$ cat src/rtl/simon_iter_core.sv
// simon_iter_core: iterative rotate/AND/XOR Feistel core, one round per clock.
// Encrypts or decrypts one (L,R) block per transaction with external round keys.
module simon_iter_core #(
   parameter int DATAW   = 10,
   parameter int ROUNDS  = 8,
   parameter int RIDXW   = 3,
   parameter int SHIFT_A = 1,
   parameter int SHIFT_B = 5
) (
   input  logic             clk,
   input  logic             rst_n,
   input  logic             in_valid,
   output logic             in_ready,
   input  logic             in_mode,
   input  logic [DATAW-1:0] in_l,
   input  logic [DATAW-1:0] in_r,
   output logic [RIDXW-1:0] rk_idx,
   input  logic [DATAW-1:0] rk,
   output logic             out_valid,
   input  logic             out_ready,
   output logic [DATAW-1:0] out_l,
   output logic [DATAW-1:0] out_r,
   output logic             busy
);

   localparam int SA = SHIFT_A % DATAW;
   localparam int SB = SHIFT_B % DATAW;
   localparam logic [RIDXW-1:0] LAST = RIDXW'(ROUNDS - 1);

   typedef enum logic [1:0] {IDLE, RUN, DONE} state_t;

   state_t           state_q, state_d;
   logic [DATAW-1:0] l_q, l_d;
   logic [DATAW-1:0] r_q, r_d;
   logic [RIDXW-1:0] cnt_q, cnt_d;
   logic             mode_q, mode_d;

   function automatic logic [DATAW-1:0] rotl(
      input logic [DATAW-1:0] x,
      input int               s
   );
      logic [2*DATAW-1:0] dbl;
      dbl = {x, x};
      return dbl[2*DATAW-1-s -: DATAW];
   endfunction

   function automatic logic [DATAW-1:0] round_f(input logic [DATAW-1:0] x);
      return rotl(x, SA) ^ (x & rotl(x, SB));
   endfunction

   always_ff @(posedge clk or negedge rst_n) begin
      if (!rst_n) begin
         state_q <= IDLE;
         l_q     <= '0;
         r_q     <= '0;
         cnt_q   <= '0;
         mode_q  <= 1'b0;
      end else begin
         state_q <= state_d;
         l_q     <= l_d;
         r_q     <= r_d;
         cnt_q   <= cnt_d;
         mode_q  <= mode_d;
      end
   end

   always_comb begin
      state_d   = state_q;
      l_d       = l_q;
      r_d       = r_q;
      cnt_d     = cnt_q;
      mode_d    = mode_q;
      in_ready  = 1'b0;
      out_valid = 1'b0;
      busy      = 1'b0;
      rk_idx    = '0;
      unique case (state_q)
         IDLE: begin
            // held low while reset is asserted, state already reads IDLE then
            in_ready = rst_n;
            if (in_valid) begin
               l_d     = in_l;
               r_d     = in_r;
               mode_d  = in_mode;
               cnt_d   = '0;
               state_d = RUN;
            end
         end
         RUN: begin
            busy   = 1'b1;
            rk_idx = mode_q ? (LAST - cnt_q) : cnt_q;
            if (mode_q) begin
               l_d = r_q;
               r_d = l_q ^ round_f(r_q) ^ rk;
            end else begin
               l_d = r_q ^ round_f(l_q) ^ rk;
               r_d = l_q;
            end
            cnt_d = cnt_q + 1'b1;
            if (cnt_q == LAST) begin
               cnt_d   = '0;
               state_d = DONE;
            end
         end
         DONE: begin
            out_valid = 1'b1;
            if (out_ready) state_d = IDLE;
         end
         default: state_d = IDLE;
      endcase
   end

   assign out_l = l_q;
   assign out_r = r_q;

endmodule

$ cat config.mk
export PLATFORM = asap7
export DESIGN_NAME = simon_iter_core
export DESIGN_NICKNAME = d
export VERILOG_FILES = /design/src/rtl/simon_iter_core.sv
export SDC_FILE = /design/constraint.sdc
export NUM_CORES = 1
export LEC_CHECK = 0
export ABC_AREA = 1
export BUFFER_PORTS_ARGS = -buffer_cell BUFx2_ASAP7_75t_R
export CAP_MARGIN = 20
export CORE_AREA = 1 1 11.2 11.4
export CORNER = TC
export CTS_BUF_LIST = BUFx4_ASAP7_75t_R BUFx8_ASAP7_75t_R BUFx16f_ASAP7_75t_R
export DETAILED_ROUTE_END_ITERATION = 8
export DIE_AREA = 0 0 12.2 12.4
export GPL_ROUTABILITY_DRIVEN = 0
export GPL_TIMING_DRIVEN = 1
export PLACE_DENSITY = 0.83
export SETUP_SLACK_MARGIN = 5.0
export SLEW_MARGIN = 20
export SYNTH_ARGS = -nofsm -noshare
export SYNTH_HDL_FRONTEND = slang
export SYNTH_SLANG_ARGS = --single-unit
$ cat constraint.sdc
# times in ps, capacitances in fF
create_clock -name clk -period 210 [get_ports clk]
set_input_delay 21 -clock clk [delete_from_list [all_inputs] [get_ports clk]]
set_output_delay 21 -clock clk [all_outputs]
set_load 5 [all_outputs]
## Yosys cells after proc, flatten, opt, wreduce, memory -nomap -nowiden

Index checks and enable logic that the tools add are counted.

| word-level totals | value |
|---|---|
| bits in registers | 26 |
| latch bits | 0 |
| bits in writable memories | 0 |
| memory bits (read-only) | 0 |
| input port bits | 35 |
| output and inout bits | 26 |
| memories kept | 0 |

| cells by class | value |
|---|---|
| add/sub/neg operators | 2 |
| $mul | 0 |
| divide/modulo/power cells | 0 |
| magnitude comparators | 0 |
| equal/unequal tests | 6 |
| shift-type cells | 0 |
| muxes and demuxes | 18 |
| bitwise operators | 8 |
| reductions and logical operators | 5 |

Operators by type and width:

| operator | count |
|---|---|
| $xor A10 B10 Y10 | 6 |
| $mux W10 | 4 |
| $pmux W10 S2 | 2 |
| $and A10 B10 Y10 | 2 |
| $mux W3 | 4 |
| $mux W2 | 3 |
| $ne A2 B2 Y1 const B | 3 |
| $pmux W2 S3 | 1 |
| $pmux W3 S2 | 1 |
| $reduce_and A2 Y1 | 2 |
| $add A3 B1 Y3 const B | 1 |
| $eq A3 B3 Y1 const B | 1 |
| $mux W1 | 3 |
| $reduce_and A3 Y1 | 1 |
| $sub A3 B3 Y3 const A | 1 |
| $eq A2 B1 Y1 const B | 1 |
| $eq A2 B2 Y1 const B | 1 |
| $logic_not A2 Y1 | 1 |
| $reduce_bool A2 Y1 | 1 |

## Logic depth before layout (Yosys ltp)

Gate-level depths: netlist of run 1.

| depth | value |
|---|---|
| depth after elaboration | 6 |
| gate-level depth with buffers | 7 |

## Least setup slack after synthesis of run 1

No wires, ideal clock.

| path | value |
|---|---|
| kind | flip-flop to flip-flop |
| from | register state_q[1] |
| to | register l_q[0], in the netlist out_l[0] |
| arrival time | 191.9 ps |
| required time | 186.5 ps |
| slack | -5.3 ps |
| cell stages (with the launch flop) | 7 |
| path buffers | 1 |
| path through | DFFASRHQNx1 -> INVx3 -> NOR2x2 -> INVx2 -> BUFx3 -> AOI21x1 -> OAI21x1 |

| between the ends | value |
|---|---|
| word-level cells in the longest chain between the ends | 3 |
| elaborated cells between the ends (all ways) | 6 |

Ends and longest elaborated chain:

| element | RTL line | source |
|---|---|---|
| from (decl) | 32 | `state_t state_q, state_d;` |
| from (signal assigned) | 59 | `state_q <= state_d;` |
| $eq A2 B1 Y1 or $logic_not A2 Y1 (tied branches) | 77 | `unique case (state_q)` |
| $reduce_bool A2 Y1 (no line) or $ne A2 B2 Y1 (tied branches) | -- |  |
| $reduce_and A2 Y1 (no line) | -- |  |
| to (signal assigned) | 60 | `l_q <= l_d;` |
| to (decl) | 33 | `logic [DATAW-1:0] l_q, l_d;` |

Several ways; a longest one is shown, not always the timed one.
A chain may end at the register's enable or synchronous reset.

## Final worst setup path of run 1

| path | value |
|---|---|
| from | register state_q[1] |
| to | output rk_idx[1] |

| between the ends | value |
|---|---|
| word-level cells in the longest chain between the ends | 2 |

Ends and longest elaborated chain:

| element | RTL line | source |
|---|---|---|
| $eq A2 B1 Y1 | 77 |  |
| $mux W3 | 77 |  |
| to (decl) | 17 | `output logic [RIDXW-1:0] rk_idx,` |

No other way between the ends.

==> results.md, run 1 <==
Outcome
- **run status** complete, but fails checks
- **violations in the final reports** hold timing, setup timing

Worst setup path
- **Critical Path Source Type** register
- **list of cells traversed by the critical path** INVx3 > NOR2x2 > BUFx6f > AND3x1 > BUFx3
- **arrival time at the worst endpoint** 235 ps
- **worst path buffer plus inverter count** 3
- **dominant delay contributor by cell family on the critical path** flip-flops
- **Slowest-stage cell, CP** DFFASRHQNx1
- **critical path fanouts, max** 6
- **Worst Setup End Kind** output pin
- **maximum single-stage delay on the critical path** 73 ps
- **data required time at the worst endpoint** 189 ps
- **Setup CP Type** reg -> out

Synthesis
- **Netlist Area Pre-Place** 48.6 um^2
- **flops & latches, synth** 26
- **fraction of the yosys area taken by sequential cells** 20.3%
- **gate count after technology mapping** 377
- **Mean Syn Cell Area** 0.129 um^2
- **Yosys warning count** 1
- **synth unique cells** 25

Route
- **vias after detailed routing** 4,260
- **DRC viols** 0
- **per-cell routed wire length** 1.90 um
- **vias per std cell** 6.26
- **Antenna Violating Nets Remaining** 0
- **routed wire length** 1.29 mm
- **violation count after the first detailed-routing iteration** 33
- **TritonRoute pass-1 iters** 2

Timing
- **setup skew after layout** 3.67 ps
- **number of hold violations in the final report** 3
- **final worst setup slack** -45.6 ps
- **slew at the pin closest to its max-slew limit** 88.2 ps
- **Total Neg Setup Slack** -708 ps
- **fraction of the cycle the final worst path needs** 122%
- **headroom to the max-slew limit** 72.4%
- **worst hold-check slack** -1.78 ps
- **fmax** 3.91 GHz
- **final number of max-transition violations** 0
- **unrepaired setup endpoints after global routing** true
- **final setup fails** 30
- **time the final worst path needs with I/O delays and setup** 256 ps

Layout
- **Area Growth Syn to Fin** 49.0%
- **Ant. Diodes** 0
- **ratio of cells with drive above 1 in the final layout** 54.7%
- **filler cell count** 466
- **cell area after layout** 72.4 um^2
- **nets** 641
- **utilization of the core after routing** 69.6%

Die
- **Top Ports** 61
- **core box area** 104 um^2
- **number of cell rows** 38
- **die span in y** 12.4 um
- **die area** 151 um^2
- **die width** 12.2 um
- **effective utilization at floorplan** 46.7%

Power
- **leakage** 61.1 nW
- **Power per Cell Area** 42,900 mW/mm^2
- **post-layout total power** 0.00311 W
- **Max rail drop VDD** 0.0150 V

Clocking
- **clock latency at the later pin of the worst-skew pair** 57 ps
- **clock tree from TritonCTS** done
- **clk slew on worst S/H paths** 32 ps
- **CTS H-tree lvls** 1
- **clock buffers created by TritonCTS** 3
- **clock sink count** 26
- **clock root buffer** BUFx4
- **Clock Tree Buf Depth** 2

Global routing
- **first-pass GRT wire length** 1.97 mm
- **GR Util All Layers** 10.0%
- **largest net degree at the start of global routing** 27
- **remaining global-route overflow** 0
- **number of global-route vias before repair** 4,182

Hold path
- **Tightest Hold Check Type** in -> reg

Placed design
- **area post-placement** 57.4 um^2
- **input/output buffers** 60
- **detailed-placement wirelength estimate** 837 um

Run
- **Max-Cap Viols** 0

[state kept, by name, indices dropped and copies added, names as in the netlist]
name and flops:
out_l 10, out_r 10, cnt_q 3, state_q 2, mode_q 1
[what timing repair did]
item | CTS | global route
setup buffers | 45 | 33
hold buffers | 43 | 0
endpoints found under the hold margin | 48 | 0
cloned | 6 | 1
endpoints found under the setup margin | 46 | 48
pin swaps | 15 | 8
gates resized for setup | 122 | 35
[where the power goes]
part	leakage [nW]	internal, W	switching, W
clock	0.435	0.0000283	0.0000539
sequential	4.70	0.000268	0.0000608
combinational	55.9	0.00125	0.00144
total	61.1	0.00155	0.00156
[layer usage]
layer  up-vias  track usage, %  wire [um]
M5           0            1.25         23
M7           -               0          0
M4          31            1.92        124
M3         249            23.8        731
M1        1643               -          -
M6           0               0          0
M2        2337            21.0        415
[synth_stat cells, drive strengths merged]
| cell type | count | share of area, % |
|---|---|---|
| XOR2 | 20 | 6.6 |
| OR3 | 1 | 0.18 |
| NAND3 | 20 | 6.6 |
| OA21 | 1 | 0.21 |
| AO21 | 4 | 0.75 |
| XNOR2 | 20 | 6.6 |
| DFFASRHQN | 26 | 20 |
| TIEHI | 1 | 0.090 |
| AO32 | 2 | 0.48 |
| AOI21 | 40 | 9.6 |
| NOR2 | 33 | 7.3 |
| OAI21 | 81 | 19 |
| AND3 | 5 | 0.90 |
| INV | 41 | 4.5 |
| NAND2 | 49 | 8.8 |
| BUF | 33 | 7.7 |
[cell families after synthesis]
family / count (synthesis) / synth area share [%]
buffers and inverters: 74 / 12.2
and+or+nand+nor: 108 / 23.7
xor gates and xnor gates: 40 / 13.2
DFF: 26 / 20.3
AOI/OAI and AO/OA: 128 / 30.5
other: 1 / 0.0900
[cell type report]
cell class                 instances  area, um^2  share of cell area [%]
timing repair buffer             229        22.3                    30.8
inverter                          41        3.05                    4.21
multi-input combinational        276        33.2                    45.8
tap                               76        2.22                    3.06
clock inverter                     1      0.0729                   0.101
tie                               26        1.14                    1.57
clock buffer                       3       0.306                   0.423
timing repair inverter             3       0.350                   0.483
sequential                        26        9.86                    13.6
[worst reg2reg max path: stages, from the launching register on]
cell and delay [ps]:
DFFASRHQNx1 73, INVx3 16, BUFx6f 20, AO21x2 36, BUFx6f 30, INVx8 13, OAI21x1 18, OAI21x1 15
[path summary, 6_finish.rpt]
kind / to / cells after the start / slack, ps / startpoint
min in group asynchronous: state_q[1] / 3 / -0.2 / rst_n
min reg2reg: cnt_q[2] / 1 / 69 / cnt_q[2]
max: rk_idx[1] / 5 / -46 / state_q[1]
max reg2reg: out_l[0] / 7 / -28 / state_q[1]
min: out_l[4] / 4 / -2 / in_l[4]
max in group asynchronous: out_l[0] / 3 / 183 / rst_n
[cell usage in the layout (no fill, tap or decap), drive strengths merged]
| master | count |
|---|---|
| AOI21 | 40 |
| XNOR2 | 20 |
| OAI21 | 81 |
| INV | 45 |
| DFFASRHQN | 26 |
| AO32 | 2 |
| NOR2 | 33 |
| NAND2 | 49 |
| BUF | 232 |
| AND3 | 5 |
| OA21 | 1 |
| OR3 | 1 |
| TIEHI | 26 |
| XOR2 | 20 |
| NAND3 | 20 |
| AO21 | 4 |
[stage by stage]
stage / worst slack (ps) / instances
finish: -45.6 / 681
global route: -50.1 / 681
CTS: -43.5 / 649
detailed placement: -11.1 / 551
global placement: -4.73 / 551
floorplan: -5.33 / 402
(Power assumes the default switching activity.)
==> run 2, diff against run 1 <==
--- a/config.mk
+++ b/config.mk
@@ -5,17 +5,16 @@
 export SDC_FILE = /design/constraint.sdc
 export NUM_CORES = 1
 export LEC_CHECK = 0
-export ABC_AREA = 1
 export BUFFER_PORTS_ARGS = -buffer_cell BUFx2_ASAP7_75t_R
 export CAP_MARGIN = 20
-export CORE_AREA = 1 1 11.2 11.4
+export CORE_AREA = 1 1 9.5 9.7
 export CORNER = TC
 export CTS_BUF_LIST = BUFx4_ASAP7_75t_R BUFx8_ASAP7_75t_R BUFx16f_ASAP7_75t_R
 export DETAILED_ROUTE_END_ITERATION = 8
-export DIE_AREA = 0 0 12.2 12.4
+export DIE_AREA = 0 0 10.5 10.7
 export GPL_ROUTABILITY_DRIVEN = 0
 export GPL_TIMING_DRIVEN = 1
-export PLACE_DENSITY = 0.83
+export PLACE_DENSITY = 0.86
 export SETUP_SLACK_MARGIN = 5.0
 export SLEW_MARGIN = 20
 export SYNTH_ARGS = -nofsm -noshare
==> results.md, run 2 <==
Worst setup path
- **Slowest-stage cell, CP** DFFASRHQNx1
- **Critical Path Source Type** register
- **most numerous cell on the critical path** BUFx3
- **Worst Setup End Kind** output pin
- **dominant delay contributor by cell family on the critical path** flip-flops
- **critical path fanouts, max** 4, -2
- **data required time at the worst endpoint** 189 ps, about the same
- **arrival time at the worst endpoint** 232 ps, -3 ps
- **worst path buffer plus inverter count** 2, -1
- **Setup CP Type** reg -> out
- **maximum single-stage delay on the critical path** 66 ps, -7 ps
- **list of cells traversed by the critical path** BUFx3 > XOR2x2 > AND3x1 > BUFx3

Synthesis
- **Mean Syn Cell Area** 0.140 um^2, +8.8%
- **Yosys warning count** 1, unchanged
- **ranking of synthesized cells by area** DFFASRHQNx1 (29%), XNOR2x1 (22%), XOR2x1 (9.3%)
- **cell accounting for the most synthesized area** DFFASRHQNx1
- **synth unique cells** 23, -8.0%
- **most common library cells after synthesis** INVx1 (45), XNOR2x1 (42), DFFASRHQNx1 (26)
- **async set or reset register ratio after synthesis** 100%, unchanged
- **Synth Flop Type** DFFASRHQNx1
- **gate count after technology mapping** 241, -36%
- **Netlist Area Pre-Place** 33.8 um^2, -30%
- **area fraction of the dominant cell type after synthesis** 29.1%, +8.9 points
- **fraction of the yosys area taken by sequential cells** 29.1%, +8.9 points
- **most frequent cell after synthesis** INVx1
- **flops & latches, synth** 26, unchanged

Global routing
- **remaining global-route overflow** 0, unchanged
- **largest net degree at the start of global routing** 27, unchanged
- **number of global-route vias before repair** 2,616, -37%
- **GR Util All Layers** 8.70%, -1.3 points
- **first-pass GRT wire length** 1.23 mm, -37%

Timing
- **setup skew after layout** 4.17 ps, +0.497 ps
- **headroom to the max-slew limit** 73.6%, +1.2 points
- **final setup fails** 30, unchanged
- **fraction of the cycle the final worst path needs** 120%, -1.3 points
- **time the final worst path needs with I/O delays and setup** 253 ps, -2.69 ps
- **slew at the pin closest to its max-slew limit** 84.4 ps, -3.81 ps
- **worst hold-check slack** -0.433 ps, +1.34 ps
- **number of hold violations in the final report** 2, -1
- **final number of max-transition violations** 0, unchanged
- **fmax** 3.95 GHz, +1.1%
- **Total Neg Setup Slack** -447 ps, +261 ps
- **unrepaired setup endpoints after global routing** true
- **final worst setup slack** -42.9 ps, +2.69 ps

Outcome
- **violations in the final reports** hold timing, setup timing
- **run status** complete, but fails checks

Die
- **number of cell rows** 31, -18%
- **effective utilization at floorplan** 48.0%, +1.3 points
- **die area** 112 um^2, -26%
- **die span in y** 10.7 um, -14%
- **die width** 10.5 um, -14%
- **core box area** 70.5 um^2, -32%
- **Top Ports** 61, unchanged

Layout
- **Ant. Diodes** 0, unchanged
- **filler cell count** 323, -31%
- **Area Growth Syn to Fin** 45.4%
- **ratio of cells with drive above 1 in the final layout** 47.4%, -7.3 points
- **most common cell after layout, fill and taps aside** BUFx3
- **cell area after layout** 49.2 um^2, -32%
- **commonest cells after routing, fill and taps aside** BUFx3 (53), BUFx2 (48), XNOR2x1 (42)
- **nets** 426, -34%

Power
- **Power per Cell Area** 45,300 mW/mm^2, +5.5%
- **leakage** 40.4 nW, -34%
- **Max rail drop VDD** 0.0109 V, -27%

Clocking
- **clock tree from TritonCTS** done
- **Clock Tree Buf Depth** 2, unchanged
- **clock buffers created by TritonCTS** 3, unchanged
- **clock latency at the later pin of the worst-skew pair** 56 ps, -2 ps
- **clock root buffer** BUFx4
- **clock sink count** 26, unchanged
- **clk slew on worst S/H paths** 31 ps, -2 ps
- **CTS H-tree lvls** 1, unchanged

Route
- **routed wire length** 808 um, -38%
- **DRC viols** 0, unchanged
- **violation count after the first detailed-routing iteration** 68, +110%
- **vias after detailed routing** 2,635, -38%
- **TritonRoute pass-1 iters** 2, unchanged
- **Antenna Violating Nets Remaining** 0, unchanged
- **vias per std cell** 5.83, -6.8%
- **per-cell routed wire length** 1.79 um, -5.9%

Placed design
- **input/output buffers** 60, unchanged
- **detailed-placement wirelength estimate** 560 um, -33%
- **area post-placement** 41.8 um^2, -27%

Run
- **Max-Cap Viols** 0, unchanged

Hold path
- **Tightest Hold Check Type** in -> reg

run 2: worst paths after layout:
check                           startpoint         to  slack (ps)  cells past startpoint
worst max register to register  state_q[0]   out_r[8]         -15                      6
worst min-delay path               in_l[7]   out_l[7]        -0.4                      4
min in group asynchronous            rst_n   out_r[6]           6                      3
worst min register to register    cnt_q[0]   cnt_q[0]          87                      2
max in group asynchronous            rst_n   out_l[6]         178                      3
worst max-delay path                mode_q  rk_idx[1]         -43                      4
run 2: final cells by class:
class                           instances  area, um^2  share of cell area, %
Clock buffer                            3       0.306                  0.623
Clock inverter                          1      0.0729                  0.148
Inverter                               46        2.41                   4.89
Multi-Input combinational cell        157        20.8                   42.3
Sequential cell                        26        9.86                   20.0
Tap cell                               62        1.81                   3.68
Tie cell                               26        1.14                   2.31
Timing Repair Buffer                  131        12.8                   26.0
run 2: kinds of logic (layout without fill, tap and decap cells):
kind of cell / Yosys count / count (layout) / share of synthesized area [%]
xor gates and xnor gates: 63 / 63 / 32.5
AOI/OAI and AO/OA: 48 / 48 / 16.2
and+or+nand+nor: 46 / 46 / 12.3
DFF: 26 / 26 / 29.1
buffers and inverters: 57 / 181 / 9.78
other: 1 / 26 / 0.129
run 2: tightest hold or removal path, stage by stage:
cell and delay (ps):
BUFx2 15, INVx1 7, AO32x1 23, AOI21x1 8
run 2: per-stage QoR:
| stage | hold WS, ps | utilization (%) | std cells | setup WS [ps] | total power, W |
|---|---|---|---|---|---|
| after floorplan | -0.163 | - | 266 | -4.81 | 0.00156 |
| after global placement | 45.8 | 59.3 | 396 | 1.22 | 0.00179 |
| after detailed placement | 46.5 | 59.3 | 396 | -5.55 | 0.00180 |
| after CTS | 0.224 | 66.4 | 440 | -43.7 | 0.00209 |
| after global routing | 0.412 | 69.7 | 452 | -48.4 | 0.00230 |
| final | -0.433 | 69.7 | 452 | -42.9 | 0.00223 |
run 2: what timing repair did:
item | 4_1_cts | 5_1_grt
resized for setup | 66 | 34
endpoints found under the setup margin | 46 | 48
pin swaps | 8 | 6
setup buffers | 26 | 12
cloned | 1 | 0
hold endpoints to repair | 36 | 1
hold buffers | 13 | 1
run 2: routing by layer:
metal	vias to the layer above	track usage (%)	wire, um
M6	0	0	0
M7	-	0	0
M5	0	1.53	19
M4	24	2.67	119
M3	226	19.3	434
M2	1439	18.5	235
M1	946	-	-
run 2: where the power goes:
part	leakage (nW)	switching, W	total [W]	internal [W]
clock	0.435	0.0000483	0.0000765	0.0000282
combinational	35.2	0.000810	0.00177	0.000956
sequential	4.74	0.000105	0.000385	0.000279
==> run 3, diff against run 2 <==
--- a/config.mk
+++ b/config.mk
@@ -14,6 +14,7 @@
 export DIE_AREA = 0 0 10.5 10.7
 export GPL_ROUTABILITY_DRIVEN = 0
 export GPL_TIMING_DRIVEN = 1
+export HOLD_SLACK_MARGIN = 12.0
 export PLACE_DENSITY = 0.86
 export SETUP_SLACK_MARGIN = 5.0
 export SLEW_MARGIN = 20
==> results.md, run 3 (same netlist as run 2, synthesis figures left out) <==
Placed design
- **Cells after DPL** 396, unchanged
- **Post-Place Setup Slack** -5.55 ps, unchanged
- **detailed-placement wirelength estimate** 560 um, unchanged
- **input/output buffers** 60, unchanged

Route
- **routed wire length** 820 um, +1.5%
- **per-cell routed wire length** 1.77 um, -0.93%
- **DRC viols** 0, unchanged
- **violation count after the first detailed-routing iteration** 32, -53%
- **TritonRoute pass-1 iters** 4, +2
- **vias after detailed routing** 2,688, +2.0%
- **vias per std cell** 5.81, -0.41%
- **Antenna Violating Nets Remaining** 0, unchanged

Clocking
- **clock tree from TritonCTS** done
- **clock root buffer** BUFx4
- **clock latency at the later pin of the worst-skew pair** 55 ps, about the same
- **clk slew on worst S/H paths** 29 ps, -2 ps
- **clock sink count** 26, unchanged
- **CTS H-tree lvls** 1, unchanged
- **Clock Tree Buf Depth** 2, unchanged
- **clock buffers created by TritonCTS** 3, unchanged

Worst setup path
- **critical path fanouts, max** 4, unchanged
- **Critical Path Source Type** register
- **Worst Setup End Kind** output pin
- **most numerous cell on the critical path** BUFx3
- **data required time at the worst endpoint** 189 ps, about the same
- **Setup CP Type** reg -> out
- **list of cells traversed by the critical path** BUFx3 > XOR2x2 > AND3x1 > BUFx3
- **maximum single-stage delay on the critical path** 67 ps, about the same
- **arrival time at the worst endpoint** 233 ps, about the same
- **Slowest-stage cell, CP** DFFASRHQNx1

Timing
- **headroom to the max-slew limit** 74.4%, +0.82 points
- **final setup fails** 30, unchanged
- **final number of max-transition violations** 0, unchanged
- **fmax** 3.93 GHz, -0.52%
- **worst hold-check slack** 15.2 ps, +15.7 ps
- **fraction of the cycle the final worst path needs** 121%, +0.63 points
- **time the final worst path needs with I/O delays and setup** 254 ps, +1.33 ps
- **number of hold violations in the final report** 0, -2
- **setup skew after layout** 3.00 ps, -1.17 ps
- **final worst setup slack** -44.3 ps, -1.33 ps
- **slew at the pin closest to its max-slew limit** 81.8 ps, -2.62 ps
- **unrepaired setup endpoints after global routing** true

Run
- **Max-Cap Viols** 0, unchanged

Layout
- **most common cell after layout, fill and taps aside** BUFx2
- **nets** 437, +2.6%
- **Finished Layout Cells** 463, +2.4%
- **ratio of cells with drive above 1 in the final layout** 48.9%, +1.4 points
- **utilization of the core after routing** 71.1%, +1.3 points
- **Ant. Diodes** 0, unchanged
- **Area Growth Syn to Fin** 48.1%
- **commonest cells after routing, fill and taps aside** BUFx2 (61), BUFx3 (49), XNOR2x1 (42)

Global routing
- **GR Util All Layers** 9.00%, +0.30 points
- **number of global-route vias before repair** 2,709, +3.6%
- **largest net degree at the start of global routing** 27, unchanged
- **remaining global-route overflow** 0, unchanged
- **first-pass GRT wire length** 1.28 mm, +3.6%

Power
- **Power per Cell Area** 44,600 mW/mm^2, -1.6%
- **Max rail drop VDD** 0.0111 V, +1.8%
- **leakage** 41.3 nW, +2.4%

Outcome
- **run status** complete, but fails checks
- **violations in the final reports** setup timing

Hold path
- **Tightest Hold Check Type** in -> reg

Die
- **die area** 112 um^2, unchanged
- **number of cell rows** 31, unchanged
- **Top Ports** 61, unchanged
- **effective utilization at floorplan** 48.0%, unchanged
- **die width** 10.5 um, unchanged
- **die span in y** 10.7 um, unchanged
- **core box area** 70.5 um^2, unchanged

==> run 3: worst paths after layout <==
check	from	endpoint	slack, ps	cells past startpoint
setup / recovery	mode_q	rk_idx[1]	-44	4
setup reg to reg	state_q[0]	out_r[8]	-16	6
hold reg to reg	cnt_q[0]	cnt_q[0]	85	2
min in group asynchronous	rst_n	out_r[6]	23	4
max in group asynchronous	rst_n	out_l[3]	162	4
hold / removal	in_valid	state_q[0]	15	3
==> run 3: routing by layer <==
layer	up-vias	routed length [um]	track usage, %	part of all wire, %
M3	215	448	20.2	55
M7	-	0	0	0
M1	958	-	-	-
M4	26	109	3.07	13
M2	1489	243	18.6	30
M5	0	18	1.49	2.2
M6	0	0	0	0
==> run 3: per-stage QoR <==
step | setup TNS, ps | area (um^2) | power [W]
after floorplan | -65.9 | 34.9 | 0.00156
after detailed placement | -29.6 | 41.8 | 0.00180
after CTS | -333 | 47.9 | 0.00210
after global routing | -643 | 50.1 | 0.00230
after global placement | 0 | 41.8 | 0.00179
final | -487 | 50.1 | 0.00223
==> run 3: power by group <==
| part | internal [W] | switching [W] | leakage [nW] |
|---|---|---|---|
| Clock | 0.0000282 | 0.0000481 | 0.435 |
| Sequential | 0.000279 | 0.000106 | 4.74 |
| Combinational | 0.000960 | 0.000811 | 36.1 |
| Total | 0.00127 | 0.000965 | 41.3 |
==> run 3: layout make-up <==
class                      instances  area [um^2]
sequential                        26         9.86
fill                             314         20.4
tap                               62         1.81
timing repair buffer             142         13.7
multi-input combinational        157         20.8
clock buffer                       3        0.306
tie                               26         1.14
clock inverter                     1       0.0729
inverter                          46         2.41
==> run 3: worst max-delay path, delay by kind of cell, from the launching register on <==
| family | cells | cell delay [ps] |
|---|---|---|
| DFF | 1 | 67 |
| buffers and inverters | 2 | 52 |
| xor gates and xnor gates | 1 | 33 |
| and+or+nand+nor | 1 | 25 |
==> run 3: timing repair <==
item,CTS,global route
setup endpoints to repair,46,50
gates resized for setup,66,39
pin swaps,8,6
hold buffers,27,0
setup buffers,26,10
cloned,1,0
endpoints found under the hold margin,49,0
